## src/rtl/router_pkg.sv

```systemverilog
// Shared types and constants for the 1x3 router input sequencer.
package router_pkg;

  localparam int unsigned NUM_PORTS = 3;
  localparam int unsigned DATA_W    = 8;

  // Address 2'b11 has no FIFO behind it; such packets are swallowed.
  localparam logic [1:0] ADDR_INVALID = 2'b11;

  typedef enum logic [2:0] {
    StDecode,
    StWaitEmpty,
    StLoadFirst,
    StLoadData,
    StCheckParity,
    StDrop
  } state_e;

endpackage

```

## src/rtl/router_sto_timer.sv

```systemverilog
// Per-port stall timeout: pulses soft_reset_o when a valid port goes unread for TIMEOUT cycles.
module router_sto_timer #(
  parameter int unsigned TIMEOUT = 30
) (
  input  logic clock,
  input  logic resetn,
  input  logic vld_i,
  input  logic read_enb_i,
  output logic soft_reset_o
);

  localparam int unsigned CntW = (TIMEOUT > 2) ? $clog2(TIMEOUT) : 1;
  localparam logic [CntW-1:0] CntLast = CntW'(TIMEOUT - 1);

  logic [CntW-1:0] cnt_q, cnt_d;

  always_comb begin
    cnt_d        = '0;
    soft_reset_o = 1'b0;
    if (vld_i && !read_enb_i) begin
      if (cnt_q == CntLast) begin
        soft_reset_o = 1'b1;
      end else begin
        cnt_d = cnt_q + CntW'(1);
      end
    end
  end

  always_ff @(posedge clock) begin
    if (!resetn) begin
      cnt_q <= '0;
    end else begin
      cnt_q <= cnt_d;
    end
  end

endmodule

```

## src/rtl/router_ctrl_fsm.sv

```systemverilog
// Router input sequencer: parses header/payload/parity packets and steers bytes into 3 FIFOs.
// Optional parity compare enabled by defining ROUTER_PARITY_CHECK_EN.
module router_ctrl_fsm
  import router_pkg::*;
#(
  parameter int unsigned TIMEOUT = 30
) (
  input  logic                 clock,
  input  logic                 resetn,
  input  logic                 pkt_valid_i,
  input  logic [DATA_W-1:0]    data_in_i,
  input  logic [NUM_PORTS-1:0] fifo_full_i,
  input  logic [NUM_PORTS-1:0] fifo_empty_i,
  input  logic [NUM_PORTS-1:0] read_enb_i,
  output logic                 busy_o,
  output logic [NUM_PORTS-1:0] write_enb_o,
  output logic                 lfd_state_o,
  output logic [DATA_W-1:0]    fifo_din_o,
  output logic [NUM_PORTS-1:0] vld_out_o,
  output logic [NUM_PORTS-1:0] soft_reset_o,
  output logic                 parity_err_o
);

  state_e            state_q, state_d;
  logic [DATA_W-1:0] hdr_q, hdr_d;
  logic [1:0]        sel_q, sel_d;
  logic              sel_full, sel_sr;
  logic [NUM_PORTS-1:0] sel_onehot;
`ifdef ROUTER_PARITY_CHECK_EN
  logic [DATA_W-1:0] par_acc_q, par_acc_d;
  logic [DATA_W-1:0] par_rx_q, par_rx_d;
`endif

  assign vld_out_o  = ~fifo_empty_i;
  assign sel_full   = fifo_full_i[sel_q];
  assign sel_sr     = soft_reset_o[sel_q];
  assign sel_onehot = NUM_PORTS'(1) << sel_q;

  for (genvar i = 0; i < NUM_PORTS; i++) begin : g_sto
    router_sto_timer #(
      .TIMEOUT(TIMEOUT)
    ) u_timer (
      .clock       (clock),
      .resetn      (resetn),
      .vld_i       (vld_out_o[i]),
      .read_enb_i  (read_enb_i[i]),
      .soft_reset_o(soft_reset_o[i])
    );
  end

  always_comb begin
    state_d     = state_q;
    hdr_d       = hdr_q;
    sel_d       = sel_q;
    busy_o      = 1'b0;
    write_enb_o = '0;
    lfd_state_o = 1'b0;
    fifo_din_o  = data_in_i;
`ifdef ROUTER_PARITY_CHECK_EN
    par_acc_d    = par_acc_q;
    par_rx_d     = par_rx_q;
    parity_err_o = 1'b0;
`endif
    unique case (state_q)
      StDecode: begin
        if (pkt_valid_i) begin
          if (data_in_i[1:0] != ADDR_INVALID) begin
            hdr_d   = data_in_i;
            sel_d   = data_in_i[1:0];
`ifdef ROUTER_PARITY_CHECK_EN
            par_acc_d = data_in_i;
`endif
            state_d = fifo_empty_i[data_in_i[1:0]] ? StLoadFirst : StWaitEmpty;
          end else begin
            state_d = StDrop;
          end
        end
      end
      StWaitEmpty: begin
        busy_o = 1'b1;
        if (sel_sr) begin
          state_d = StDrop;
        end else if (fifo_empty_i[sel_q]) begin
          state_d = StLoadFirst;
        end
      end
      StLoadFirst: begin
        busy_o      = 1'b1;
        write_enb_o = sel_onehot;
        lfd_state_o = 1'b1;
        fifo_din_o  = hdr_q;
        state_d     = sel_sr ? StDrop : StLoadData;
      end
      StLoadData: begin
        busy_o = sel_full;
        if (!sel_full) begin
          write_enb_o = sel_onehot;
          if (pkt_valid_i) begin
`ifdef ROUTER_PARITY_CHECK_EN
            par_acc_d = par_acc_q ^ data_in_i;
`endif
            if (sel_sr) state_d = StDrop;
          end else begin
            // Accepting the parity beat wins over a same-cycle timeout.
`ifdef ROUTER_PARITY_CHECK_EN
            par_rx_d = data_in_i;
`endif
            state_d = StCheckParity;
          end
        end else if (sel_sr) begin
          state_d = StDrop;
        end
      end
      StCheckParity: begin
        busy_o  = 1'b1;
`ifdef ROUTER_PARITY_CHECK_EN
        parity_err_o = (par_acc_q != par_rx_q);
`endif
        state_d = StDecode;
      end
      StDrop: begin
        if (!pkt_valid_i) state_d = StDecode;
      end
      default: state_d = StDecode;
    endcase
  end

`ifndef ROUTER_PARITY_CHECK_EN
  assign parity_err_o = 1'b0;
`endif

  always_ff @(posedge clock) begin
    if (!resetn) begin
      state_q <= StDecode;
      hdr_q   <= '0;
      sel_q   <= '0;
`ifdef ROUTER_PARITY_CHECK_EN
      par_acc_q <= '0;
      par_rx_q  <= '0;
`endif
    end else begin
      state_q <= state_d;
      hdr_q   <= hdr_d;
      sel_q   <= sel_d;
`ifdef ROUTER_PARITY_CHECK_EN
      par_acc_q <= par_acc_d;
      par_rx_q  <= par_rx_d;
`endif
    end
  end

endmodule

```

## config.mk

```make
export PLATFORM = asap7
export DESIGN_NAME = router_ctrl_fsm
export DESIGN_NICKNAME = d
export VERILOG_FILES = /design/src/rtl/router_pkg.sv /design/src/rtl/router_sto_timer.sv /design/src/rtl/router_ctrl_fsm.sv
export SDC_FILE = /design/constraint.sdc
export NUM_CORES = 1
export LEC_CHECK = 0
export ABC_AREA = 1
export BUFFER_PORTS_ARGS = -buffer_cell BUFx2_ASAP7_75t_R
export CAP_MARGIN = 5
export CORE_ASPECT_RATIO = 1.5
export CORE_MARGIN = 1.2
export CORE_UTILIZATION = 50
export CORNER = WC
export DETAILED_ROUTE_END_ITERATION = 10
export MAX_ROUTING_LAYER = M5
export PLACE_DENSITY = 0.76
export REMOVE_ABC_BUFFERS = 1
export SETUP_SLACK_MARGIN = 40.0
export SYNTH_ARGS = -nofsm -noshare
export SYNTH_HDL_FRONTEND = slang
export SYNTH_SLANG_ARGS = --single-unit
export TNS_END_PERCENT = 10
```

## constraint.sdc

```tcl
# times in ps, capacitances in fF
create_clock -name clock -period 355 [get_ports clock]
set_input_delay 53.25 -clock clock [delete_from_list [all_inputs] [get_ports clock]]
set_output_delay 53.25 -clock clock [all_outputs]
set_load 3 [all_outputs]
```

Word-level counts from Yosys, hierarchy flattened
Index checks and enable logic that the tools add are counted.
{"block": "totals", "out_inout_bits": 20, "mem_bits_rw": 0, "wordCells": 72, "romBits": 0, "memories": 0, "reg_bits": 28, "latch_bits": 0, "inputBits": 20}
{"block": "op_classes", "add_sub_neg": 3, "muxes": 30, "n_shift": 1, "n_div": 0, "reduce_logical": 13, "multipliers": 0, "n_bitwise": 5, "order_cmp": 2, "n_eq_ne": 12}
{"operator": "two-way mux 3 bit", "count": 10}
{"operator": "adder 5 x 1 -> 5 bit (second input constant)", "count": 3}
{"operator": "== test 5 bit (second input constant)", "count": 3}
{"operator": "one-hot mux 3 bit (5 select lines)", "count": 1}
{"operator": "OR reduction 3 bit", "count": 4}
{"operator": "two-way mux 1 bit", "count": 11}
{"operator": "binary-select mux 1 bit (select 2 bit)", "count": 4}
{"operator": "two-way mux 8 bit", "count": 1}
{"operator": "== test 3 x 2 -> 1 bit (second input constant)", "count": 2}
{"operator": "== test 3 bit (second input constant)", "count": 2}
{"operator": "< comparator 2 x 3 -> 1 bit (second input constant)", "count": 2}
{"operator": "inequality test 2 bit (second input constant)", "count": 3}
{"operator": "one-hot mux 3 bit (2 select lines)", "count": 1}
{"operator": "AND reduction 3 bit", "count": 2}
{"operator": "NOT 1 bit", "count": 4}
{"operator": "== test 3 x 1 -> 1 bit (second input constant)", "count": 1}
{"operator": "logical AND 1 bit", "count": 3}
{"operator": "logical NOT 1 bit", "count": 3}
{"operator": "logical NOT 3 bit", "count": 1}
{"operator": "inequality test 3 bit (second input constant)", "count": 1}
{"operator": "NOT 3 bit", "count": 1}
{"operator": "left shift 1 x 2 -> 3 bit (first input constant)", "count": 1}
{"operator": "two-way mux 2 bit", "count": 1}
{"operator": "one-hot mux 1 bit (2 select lines)", "count": 1}

Logic depth before layout (Yosys ltp)
Gate-level depths: netlist of run 1.
{"block": "logic_depth", "word_depth": 9, "mapped_depth": 9, "mapped_depth_nobuf": 9}

By module
From an unflattened synthesis of run 1, not the netlist that was laid out.
{"block": "unflattened", "hier_cells": 253, "area_unflattened_um2": 29.641}
{"mod": "router_ctrl_fsm", "area_per_inst_um2": 16.519, "instances": 1, "cells_each": 157, "seq_area_each_um2": 3.208}
{"mod": "router_sto_timer", "area_per_inst_um2": 4.374, "instances": 3, "cells_each": 32, "seq_area_each_um2": 1.458}

Worst setup path after synthesis of run 1
Ideal clock, no wire load.
{"block": "synth_timing", "path_kind": "reg2out", "from": "register, netlist name hdr_q[1]", "to": "output write_enb_o[2]", "stages_incl_launch_ff": 8, "t_arrival_ps": 347.9, "setup_slack_ps": -46.2, "cell_sequence": "DFFHQNx1 INVx2 AND3x1 NOR2x1 NAND2x1 AND2x2 OR3x2 NOR3x1"}
{"element": "end, declared", "line_no": "router_ctrl_fsm.sv:16", "source": "output logic [NUM_PORTS-1:0] write_enb_o,"}

==> summary.txt, run 1 <==
Outcome
  – Status: finished, violations left
  – Failing checks: setup timing

Synthesis
  – Largest area contributor in the netlist: DFFHQNx1
  – Top cell type's share of synthesized area: 29.3%
  – Synth Flop Type: DFFHQNx1
  – Post-Syn Area: 25.9 um2
  – FFs w/ async S/R, synth: 0%
  – Mean Syn Cell Area: 0.108 um2
  – Seq/Total Area, Yosys: 29.3%
  – Synth Register Bits: 26
  – Synthesized instance count: 240
  – Syn. warnings: 1
  – Synth top area cells: DFFHQNx1 29%, NOR2x1 11%, NAND2x1 8.5%
  – Number of distinct library cells after synthesis: 28

Placed design
  – Setup WS pre-CTS: -36.9 ps
  – Placed cells: 347
  – Dpl cell area: 30.6 um2
  – PortBufs: 38
  – Placer Congestion: 0.521
  – Detailed Place HPWL: 385 um

CTS
  – Cts bufs inserted: 3
  – Max clock buf depth: 2
  – CTS tree: done
  – Clock insertion delay at the later pin of the skew report: 77 ps
  – Worst-path clk slew: 73 ps
  – Clk sinks: 26
  – Max H-tree Level: 1
  – Root Buffer: BUFx2

Detailed routing
  – DRC: 0
  – Vias: 1904
  – Avg Vias per Cell: 5.36
  – Drt initial violations: 32
  – Avg WL per Cell: 1.25 um
  – Routed WL: 445 um
  – Drt pass-1 iters: 2
  – ANT nets after route: 0

Floorplan
  – Starting Density: 51.8%
  – Die Height: 11.2 um
  – Row count: 32
  – Die width: 8.27 um
  – Io pins: 40
  – Core ar.: 49.9 um2
  – Die footprint: 92.7 um2

Power
  – Clk network pwr share: 9.6%
  – PwrDens: 9420 nW/um2
  – Sequential share of power: 31.0%
  – Switching pwr: 122 uW
  – Logic gate share of total power: 59.4%
  – Int Pwr: 173 uW
  – Net Sw Frac: 41.4%
  – Standby leakage power: 0.373 uW
  – Peak supply drop: 5750 uV

Timing
  – Min cycle time layout: 481 ps
  – Fin Clk Skew: 10.8 ps
  – Max Fclk: 2.08 GHz
  – Worst relative slew slack: 77.2%
  – Final setup fails: 19
  – Final hold vios: 0
  – Setup WS post-layout: -126 ps
  – RSZ-0062 raised after global routing: yes
  – Final TNS setup: -1378 ps
  – Least-Margin Pin Slew: 73.1 ps
  – Hold WS: 25.6 ps
  – Final period util: 136%
  – Slew Viols, Final: 0

Critical path
  – Worst path arrival time: 428 ps
  – Crit path max fanout: 3
  – Crit. End Element: output pin
  – Startpoint Class: flop
  – Critical R2R Launch: hdr_q[0]
  – Worst Setup SP: hdr_q[1]
  – Worst reg2reg path depth: 10
  – Reg-to-reg endpoint: state_q[1]
  – R2R setup slack: -47 ps
  – Setup Crit Path Kind: flop to output pin
  – CP required: 302 ps

GRT
  – Number of global-route vias before repair: 1914
  – Total GRT Usage: 8.12%
  – Global-route wire length before repair: 766 um
  – Largest net degree at the start of global routing: 21
  – Total grt overflow: 0

Worst hold path
  – Hold WC Path Type: input port to flop
  – Hold Crit Start: read_enb_i[2]
  – WHS Path Cells: 3
  – Hold endpoint: g_sto[2].u_timer.cnt_q[0]

Finish
  – Fill cells: 295
  – Design area: 31.4 um2
  – Nets: 312
  – Diode count: 0
  – Area Growth Syn to Fin: 21.4%
  – Non-Filler Instances: 355
  – Layout cell share with drive strength beyond 1: 38.1%

Flow run
  – Max_cap viols: 0
per-stage QoR:
step,util [%],total power [uW]
5_1_grt,62.9,309
4_1_cts,62.4,293
3_5_place_dp,61.3,263
2_1_floorplan,-,218
6_report,62.9,296
3_3_place_gp,61.3,262
layer usage:
layer  vias up  GRT usage [%]  wire (um)
M7           -              -          0
M2         961           12.8        171
M5           0           1.75         17
M4          18           1.38         24
M6           0              -          0
M3          78           14.0        230
M1         847              -          -
power groups by stage:
| stage | registers (uW) | clock network (uW) | logic (uW) |
|---|---|---|---|
| global placement | 94.7 | 0 | 167 |
| floorplan | 98.1 | 0 | 120 |
| global route | 92.5 | 31.0 | 185 |
| CTS | 91.7 | 29.1 | 173 |
| finish | 91.8 | 28.4 | 175 |
| detailed placement | 95.0 | 0 | 168 |
kinds of logic (layout without fill, tap and decap cells):
family | count (synthesis) | in the layout | synth area share [%]
buffers and inverters | 68 | 119 | 15.7
AND/OR/NAND/NOR | 96 | 96 | 34.2
other | 1 | 1 | 0.169
AO/OA/AOI/OAI | 49 | 49 | 20.7
flip-flops | 26 | 26 | 29.3
Yosys cell counts, types with 2 or more instances:
master    count
INVx1        44
OA21x2        7
NAND2x1      25
DFFHQNx1     26
OR2x2         3
OR4x1         2
BUFx6f        3
INVx2         2
NOR3x1        3
OR3x1         3
AND3x1       16
NOR2x1       33
OAI21x1       3
AO21x1       14
AND2x2        6
OA211x2      12
BUFx2        18
AOI21x1      10
final cells by class:
cell class | instances | area [um2] | area share (%)
Inverter | 46 | 2.06 | 6.55
Clock inverter | 1 | 0.0729 | 0.232
Sequential cell | 26 | 7.58 | 24.2
Clock buffer | 3 | 0.219 | 0.697
Tap cell | 64 | 1.87 | 5.95
Timing Repair Buffer | 69 | 5.29 | 16.9
Multi-Input combinational cell | 145 | 14.3 | 45.4
Tie cell | 1 | 0.0437 | 0.139
sequential cells by signal (all words and copies together) (netlist names):
register and count:
g_sto.u_timer.cnt_q 15, hdr_q 8, state_q 3
cells in the final DEF, fill, tap and decap left out, types with 2 or more instances in the layout:
| cell | netlist | routed |
|---|---|---|
| BUFx2 | 18 | 62 |
| INVx1 | 44 | 43 |
| NOR2x1 | 33 | 33 |
| DFFHQNx1 | 26 | 26 |
| NAND2x1 | 25 | 24 |
| AND3x1 | 16 | 15 |
| AO21x1 | 14 | 14 |
| OA211x2 | 12 | 12 |
| AOI21x1 | 10 | 10 |
| BUFx3 | 0 | 8 |
| OA21x2 | 7 | 7 |
| AND2x2 | 6 | 6 |
| INVx2 | 2 | 3 |
| OR2x2 | 3 | 3 |
| OR3x1 | 3 | 3 |
| NOR3x1 | 3 | 3 |
| OAI21x1 | 3 | 3 |
| NAND2x2 | 1 | 2 |
| AND3x2 | 1 | 2 |
| OR4x1 | 2 | 2 |
| BUFx6f | 3 | 2 |
repair_timing:
action,in CTS,in global routing
setup endpoints to repair,31,31
resized for setup,7,3
pin swaps,7,4
setup buffers,2,2
cloned,0,0
hold buffers,0,0
critical path, stage by stage, from the launching register on:
cell,delay (ps)
DFFHQNx1,117
NAND2x2,34
NOR2x1,21
NOR2x1,20
NAND2x1,16
AND2x2,30
OR3x2,60
NOR3x1,19
BUFx3,33
worst max path at each step:
stage / cells past startpoint / endpoint / slack [ps]
3_3_place_gp: 8 / write_enb_o[2] / -30
3_5_place_dp: 8 / write_enb_o[2] / -37
2_1_floorplan: 6 / state_q[1] / -92
4_1_cts: 8 / write_enb_o[2] / -129
6_report: 8 / write_enb_o[2] / -126
5_1_grt: 8 / write_enb_o[2] / -143
No activity file was read; power rests on OpenSTA's default activity.
==> run 2: changes to the inputs <==
--- a/config.mk
+++ b/config.mk
@@ -13,6 +13,7 @@
 export CORE_UTILIZATION = 50
 export CORNER = WC
 export DETAILED_ROUTE_END_ITERATION = 10
+export GPL_TIMING_DRIVEN = 0
 export MAX_ROUTING_LAYER = M5
 export PLACE_DENSITY = 0.76
 export REMOVE_ABC_BUFFERS = 1
==> summary.txt, run 2 (same netlist as run 1, synthesis figures left out) <==
Critical path
  – Crit-path leading delay family: simple AND/OR/NAND/NOR gates
  – CP required: 302 ps (about the same)
  – Cell Chain, Critical Path: INVx2, AND3x2, NOR2x1, NAND2x1, AND2x2, OR3x2, NOR3x1, BUFx3
  – Largest stage delay, worst path: 114 ps (-3 ps)
  – Crit. End Element: output pin
  – Crit path depth: 8 (unchanged)
  – Critical path's slowest cell: DFFHQNx1
  – Startpoint Class: flop
  – Worst path arrival time: 431 ps (+3 ps)
  – CP Buf/Inv Count: 2 (+1)
  – Worst reg2reg path depth: 10 (unchanged)
  – Setup Crit Path Kind: flop to output pin
  – Crit path max fanout: 3 (unchanged)

Detailed routing
  – Vias: 1882 (-1.2%)
  – DRC: 0 (unchanged)
  – Routed length on M2: 172 um (+0.58%)
  – Avg Vias per Cell: 5.60 (+4.4%)
  – Routed WL: 434 um (-2.5%)
  – M3 wire len: 216 um (-6.1%)
  – Drt pass-1 iters: 2 (unchanged)
  – M4 WL: 27 um (+13%)
  – Drt initial violations: 51 (+59%)
  – Avg WL per Cell: 1.29 um (+3.0%)
  – ANT nets after route: 0 (unchanged)

Placed design
  – Setup WS pre-CTS: -123 ps (-85.9 ps)
  – Placer Congestion: 0.507 (-2.6%)
  – Detailed Place HPWL: 347 um (-10%)
  – PortBufs: 38 (unchanged)

Floorplan
  – Core ar.: 49.9 um2 (unchanged)
  – Row count: 32 (unchanged)
  – Io pins: 40 (unchanged)
  – Die footprint: 92.7 um2 (unchanged)
  – Die width: 8.27 um (unchanged)
  – Die Height: 11.2 um (unchanged)
  – Starting Density: 51.8% (unchanged)

Flow run
  – Max_cap viols: 0 (unchanged)

Power
  – Standby leakage power: 0.348 uW (-6.8%)
  – Logic gate share of total power: 58.9% (-0.5 points)
  – Net Sw Frac: 41.9% (+0.48 points)
  – Peak supply drop: 6490 uV (+13%)
  – Sequential share of power: 32.2% (+1.2 points)
  – Clk network pwr share: 8.9% (-0.7 points)
  – PwrDens: 9500 nW/um2 (+0.87%)
  – Int Pwr: 166 uW (-3.9%)
  – Switching pwr: 120 uW (-2.0%)

GRT
  – Global-route wire length before repair: 739 um (-3.5%)
  – Largest net degree at the start of global routing: 21 (unchanged)
  – Total grt overflow: 0 (unchanged)
  – Number of global-route vias before repair: 1887 (-1.4%)
  – Total GRT Usage: 7.82% (-0.30 points)

Finish
  – Nets: 294 (-5.8%)
  – Fill cells: 299 (+1.4%)
  – Top reg by flops: g_sto.u_timer.cnt_q
  – Area Growth Syn to Fin: 16.6%
  – Number of flip-flops in the largest register: 15 (unchanged)
  – Multi-input logic area: 14.5 um2 (+1.6%)
  – Diode count: 0 (unchanged)
  – Most frequent cells in the layout: 45 x BUFx2, 42 x INVx1, 33 x NOR2x1, 26 x DFFHQNx1, 24 x NAND2x1
  – Largest registers: g_sto.u_timer.cnt_q (15), hdr_q (8), state_q (3)
  – Layout cell share with drive strength beyond 1: 34.9% (-3.2 points)
  – Commonest non-fill, non-tap cell in the layout: BUFx2
  – Area taken by flip-flops and latches: 7.58 um2 (unchanged)

Timing
  – Final period util: 136% (+0.85 points)
  – Min cycle time layout: 484 ps (+3.00 ps)
  – Worst relative slew slack: 74.1% (-3.0 points)
  – Final setup fails: 19 (unchanged)
  – Final hold vios: 0 (unchanged)
  – Max Fclk: 2.06 GHz (-0.62%)
  – Slew Viols, Final: 0 (unchanged)
  – Least-Margin Pin Slew: 82.8 ps (+9.71 ps)
  – RSZ-0062 raised after global routing: yes
  – Setup WS post-layout: -129 ps (-3.00 ps)
  – Fin Clk Skew: 6.92 ps (-3.84 ps)
  – Final TNS setup: -1301 ps (+76.5 ps)

Outcome
  – Status: finished, violations left
  – Failing checks: setup timing

CTS
  – Cts bufs inserted: 3 (unchanged)
  – Clk sinks: 26 (unchanged)
  – Max H-tree Level: 1 (unchanged)
  – Max clock buf depth: 2 (unchanged)
  – Worst-path clk slew: 63 ps (-10 ps)
  – Root Buffer: BUFx2
  – CTS tree: done
  – Clock insertion delay at the later pin of the skew report: 73 ps (-4 ps)
  – Post-CTS Hold Buffers: 0 (unchanged)

Worst hold path
  – Hold WC Path Type: input port to flop
  – WHS Path Cells: 3 (unchanged)
[run 2: worst reg2reg max path, stage delays in order, from the launching register on]
cell      delay, ps
DFFHQNx1        114
INVx2            24
BUFx3            31
OR3x1            43
NAND2x1          25
BUFx2            30
BUFx2            28
OAI21x1          20
NAND2x1          24
AOI21x1          20
NOR3x1           23
[run 2: layout make-up]
cell class | count | share of cell area (%)
repair buffers | 51 | 12.8
multi-input cells | 145 | 48.1
tie cells | 1 | 0.145
inverters | 46 | 6.96
flip-flops and latches | 26 | 25.1
well taps | 64 | 6.19
clock buffers | 3 | 0.725
[run 2: what timing repair did]
item	in CTS	in global routing
setup buffers	11	2
hold endpoints to repair	0	0
pin swaps	8	8
resized for setup	15	1
endpoints found under the setup margin	31	32
[run 2: per-layer routing]
metal / global-route usage, % / part of all wire [%]
M2: 12.5 / 40
M3: 12.9 / 50
M4: 1.52 / 6.2
M5: 1.98 / 4.1
M6: - / 0
M7: - / 0
[run 2: power groups by stage]
stage          clock network (uW)  logic (uW)  registers, uW
3_5_place_dp                    0         147           99.2
4_1_cts                      26.3         168           92.0
3_3_place_gp                    0         146           99.2
2_1_floorplan                   0         120           98.1
5_1_grt                      28.1         178           93.2
6_report                     25.4         169           92.3
[run 2: worst paths after layout]
| path | from | to | slack [ps] |
|---|---|---|---|
| setup / recovery | hdr_q[1] | write_enb_o[2] | -129 |
| hold / removal | read_enb_i[2] | g_sto[2].u_timer.cnt_q[0] | 26 |
| setup reg to reg | hdr_q[1] | state_q[1] | -47 |
| hold reg to reg | g_sto[2].u_timer.cnt_q[3] | g_sto[2].u_timer.cnt_q[3] | 99 |
[run 2: stage by stage]
stage / power, uW / util, % / hold slack (ps) / instances / cell area [um2]
after global routing: 299 / 60.4 / 22.1 / 336 / 30.2
final: 286 / 60.4 / 26.4 / 336 / 30.2
after CTS: 286 / 60.1 / 22.2 / 334 / 30.0
after global placement: 245 / 57.1 / 99.7 / 320 / 28.5
after detailed placement: 246 / 57.1 / 101 / 320 / 28.5
after floorplan: 218 / - / 73.8 / 218 / 23.9
==> run 3: changes to the inputs <==
--- a/config.mk
+++ b/config.mk
@@ -7,7 +7,7 @@
 export LEC_CHECK = 0
 export ABC_AREA = 1
 export BUFFER_PORTS_ARGS = -buffer_cell BUFx2_ASAP7_75t_R
-export CAP_MARGIN = 5
+export CAP_MARGIN = 40
 export CORE_ASPECT_RATIO = 1.5
 export CORE_MARGIN = 1.2
 export CORE_UTILIZATION = 50
@@ -17,7 +17,7 @@
 export MAX_ROUTING_LAYER = M5
 export PLACE_DENSITY = 0.76
 export REMOVE_ABC_BUFFERS = 1
-export SETUP_SLACK_MARGIN = 40.0
+export SETUP_SLACK_MARGIN = 5.0
 export SYNTH_ARGS = -nofsm -noshare
 export SYNTH_HDL_FRONTEND = slang
 export SYNTH_SLANG_ARGS = --single-unit
==> summary.txt, run 3 (same netlist as run 1, synthesis figures left out) <==
GRT
  – Global-route wire length before repair: 739 um (unchanged)
  – Largest net degree at the start of global routing: 21 (unchanged)
  – Total grt overflow: 0 (unchanged)
  – Total GRT Usage: 7.82% (unchanged)
  – Number of global-route vias before repair: 1887 (unchanged)

CTS
  – Max clock buf depth: 2 (unchanged)
  – Clock insertion delay at the later pin of the skew report: 73 ps (about the same)
  – Max H-tree Level: 1 (unchanged)
  – Clk sinks: 26 (unchanged)
  – Worst-path clk slew: 63 ps (about the same)
  – CTS tree: done
  – Root Buffer: BUFx2
  – Cts bufs inserted: 3 (unchanged)

Floorplan
  – Die footprint: 92.7 um2 (unchanged)
  – Die width: 8.27 um (unchanged)
  – Die Height: 11.2 um (unchanged)
  – Row count: 32 (unchanged)
  – Io pins: 40 (unchanged)
  – Core ar.: 49.9 um2 (unchanged)
  – Starting Density: 51.8% (unchanged)

Detailed routing
  – Avg WL per Cell: 1.29 um (-0.23%)
  – Routed WL: 433 um (-0.23%)
  – Vias: 1881 (-0.053%)
  – Drt pass-1 iters: 2 (unchanged)
  – DRC: 0 (unchanged)
  – Drt initial violations: 51 (unchanged)
  – ANT nets after route: 0 (unchanged)
  – Avg Vias per Cell: 5.60 (about the same)

Timing
  – Slew Viols, Final: 0 (unchanged)
  – Final hold vios: 0 (unchanged)
  – Max Fclk: 2.06 GHz (unchanged)
  – Worst relative slew slack: 74.1% (about the same)
  – RSZ-0062 raised after global routing: yes
  – Min cycle time layout: 484 ps (unchanged)
  – Least-Margin Pin Slew: 82.8 ps (+0.000412 ps)
  – Final period util: 136% (unchanged)
  – Fin Clk Skew: 6.92 ps (-0.000350 ps)
  – Final setup fails: 19 (unchanged)
  – Setup WS post-layout: -129 ps (unchanged)

Power
  – Total Power: 286 uW (about the same)
  – PwrDens: 9500 nW/um2 (about the same)
  – Standby leakage power: 0.348 uW (about the same)
  – Peak supply drop: 6490 uV (about the same)

Critical path
  – Worst path arrival time: 431 ps (about the same)
  – Crit path max fanout: 3 (unchanged)
  – Startpoint Class: flop
  – CP required: 302 ps (about the same)
  – Crit. End Element: output pin
  – Setup Crit Path Kind: flop to output pin

Outcome
  – Failing checks: setup timing
  – Status: finished, violations left

Finish
  – Commonest non-fill, non-tap cell in the layout: BUFx2
  – Area taken by flip-flops and latches: 7.58 um2 (unchanged)
  – Number of flip-flops in the largest register: 15 (unchanged)
  – Nets: 294 (unchanged)
  – Largest registers: g_sto.u_timer.cnt_q (15), hdr_q (8), state_q (3)
  – Non-Filler Instances: 336 (unchanged)
  – Final Util: 60.4% (unchanged)
  – Diode count: 0 (unchanged)
  – Most frequent cells in the layout: 45 x BUFx2, 42 x INVx1, 33 x NOR2x1, 26 x DFFHQNx1, 24 x NAND2x1
  – Layout cell share with drive strength beyond 1: 34.9% (unchanged)
  – Top reg by flops: g_sto.u_timer.cnt_q
  – Multi-input logic area: 14.5 um2 (unchanged)
  – Fill cells: 299 (unchanged)
  – Design area: 30.2 um2 (unchanged)
  – Area Growth Syn to Fin: 16.6% (unchanged)

Flow run
  – Max_cap viols: 0 (unchanged)

Placed design
  – Dpl cell area: 28.5 um2 (unchanged)
  – Setup WS pre-CTS: -123 ps (unchanged)
  – Placed cells: 320 (unchanged)
  – Detailed Place HPWL: 347 um (unchanged)
  – PortBufs: 38 (unchanged)
  – Placer Congestion: 0.507 (unchanged)

Worst hold path
  – Hold WC Path Type: input port to flop
## run 3: cell counts in the layout (fill, tap and decap cells not counted)
Identical to the previous run, type by type.
## run 3: path summary, 6_finish.rpt
check	cells past startpoint	start	end	slack (ps)
max	8	hdr_q[1]	write_enb_o[2]	-129
min	3	read_enb_i[2]	g_sto[2].u_timer.cnt_q[0]	27
max reg2reg	10	hdr_q[1]	state_q[1]	-47
min reg2reg	2	g_sto[2].u_timer.cnt_q[3]	g_sto[2].u_timer.cnt_q[3]	101
## run 3: through the flow
step                      hold WS (ps)  setup TNS [ps]
after global routing              22.1           -1692
after detailed placement           101           -1959
after global placement            99.7           -1944
after CTS                         23.9           -1250
final                             26.6           -1296
after floorplan                   73.8           -1124
## run 3: what timing repair did
action                     4_1_cts  5_1_grt
setup endpoints to repair       29       31
pin swaps                        5        4
hold endpoints to repair         0        0
hold buffers                     0        0
gates resized for setup         15        1
setup buffers                   11        2
## run 3: metal layers
layer	vias to the layer above	wire length, um	GRT usage (%)
M6	0	0	-
M3	82	216	12.9
M5	0	18	1.98
M4	20	27	1.52
M2	969	172	12.5
M7	-	0	-
M1	810	-	-
## run 3: critical path: stages (launching register included)
cell and delay, ps:
DFFHQNx1 114, INVx2 24, AND3x2 35, NOR2x1 20
NAND2x1 17, AND2x2 31, OR3x2 63, NOR3x1 20
BUFx3 34
## run 3: report_power, final
part | switching (uW) | internal, uW | total [uW] | leakage (uW)
Clock | 18.5 | 6.88 | 25.4 | 0.00283
Sequential | 6.72 | 85.5 | 92.3 | 0.0683
Combinational | 94.9 | 73.6 | 169 | 0.277
Total | 120 | 166 | 286 | 0.348
## run 3: layout make-up
class	instances	share of cell area, %
multi-input combinational	145	48.1
clock buffer	3	0.725
tap	64	6.19
tie	1	0.145
timing repair buffer	51	12.8
sequential	26	25.1
inverter	46	6.96
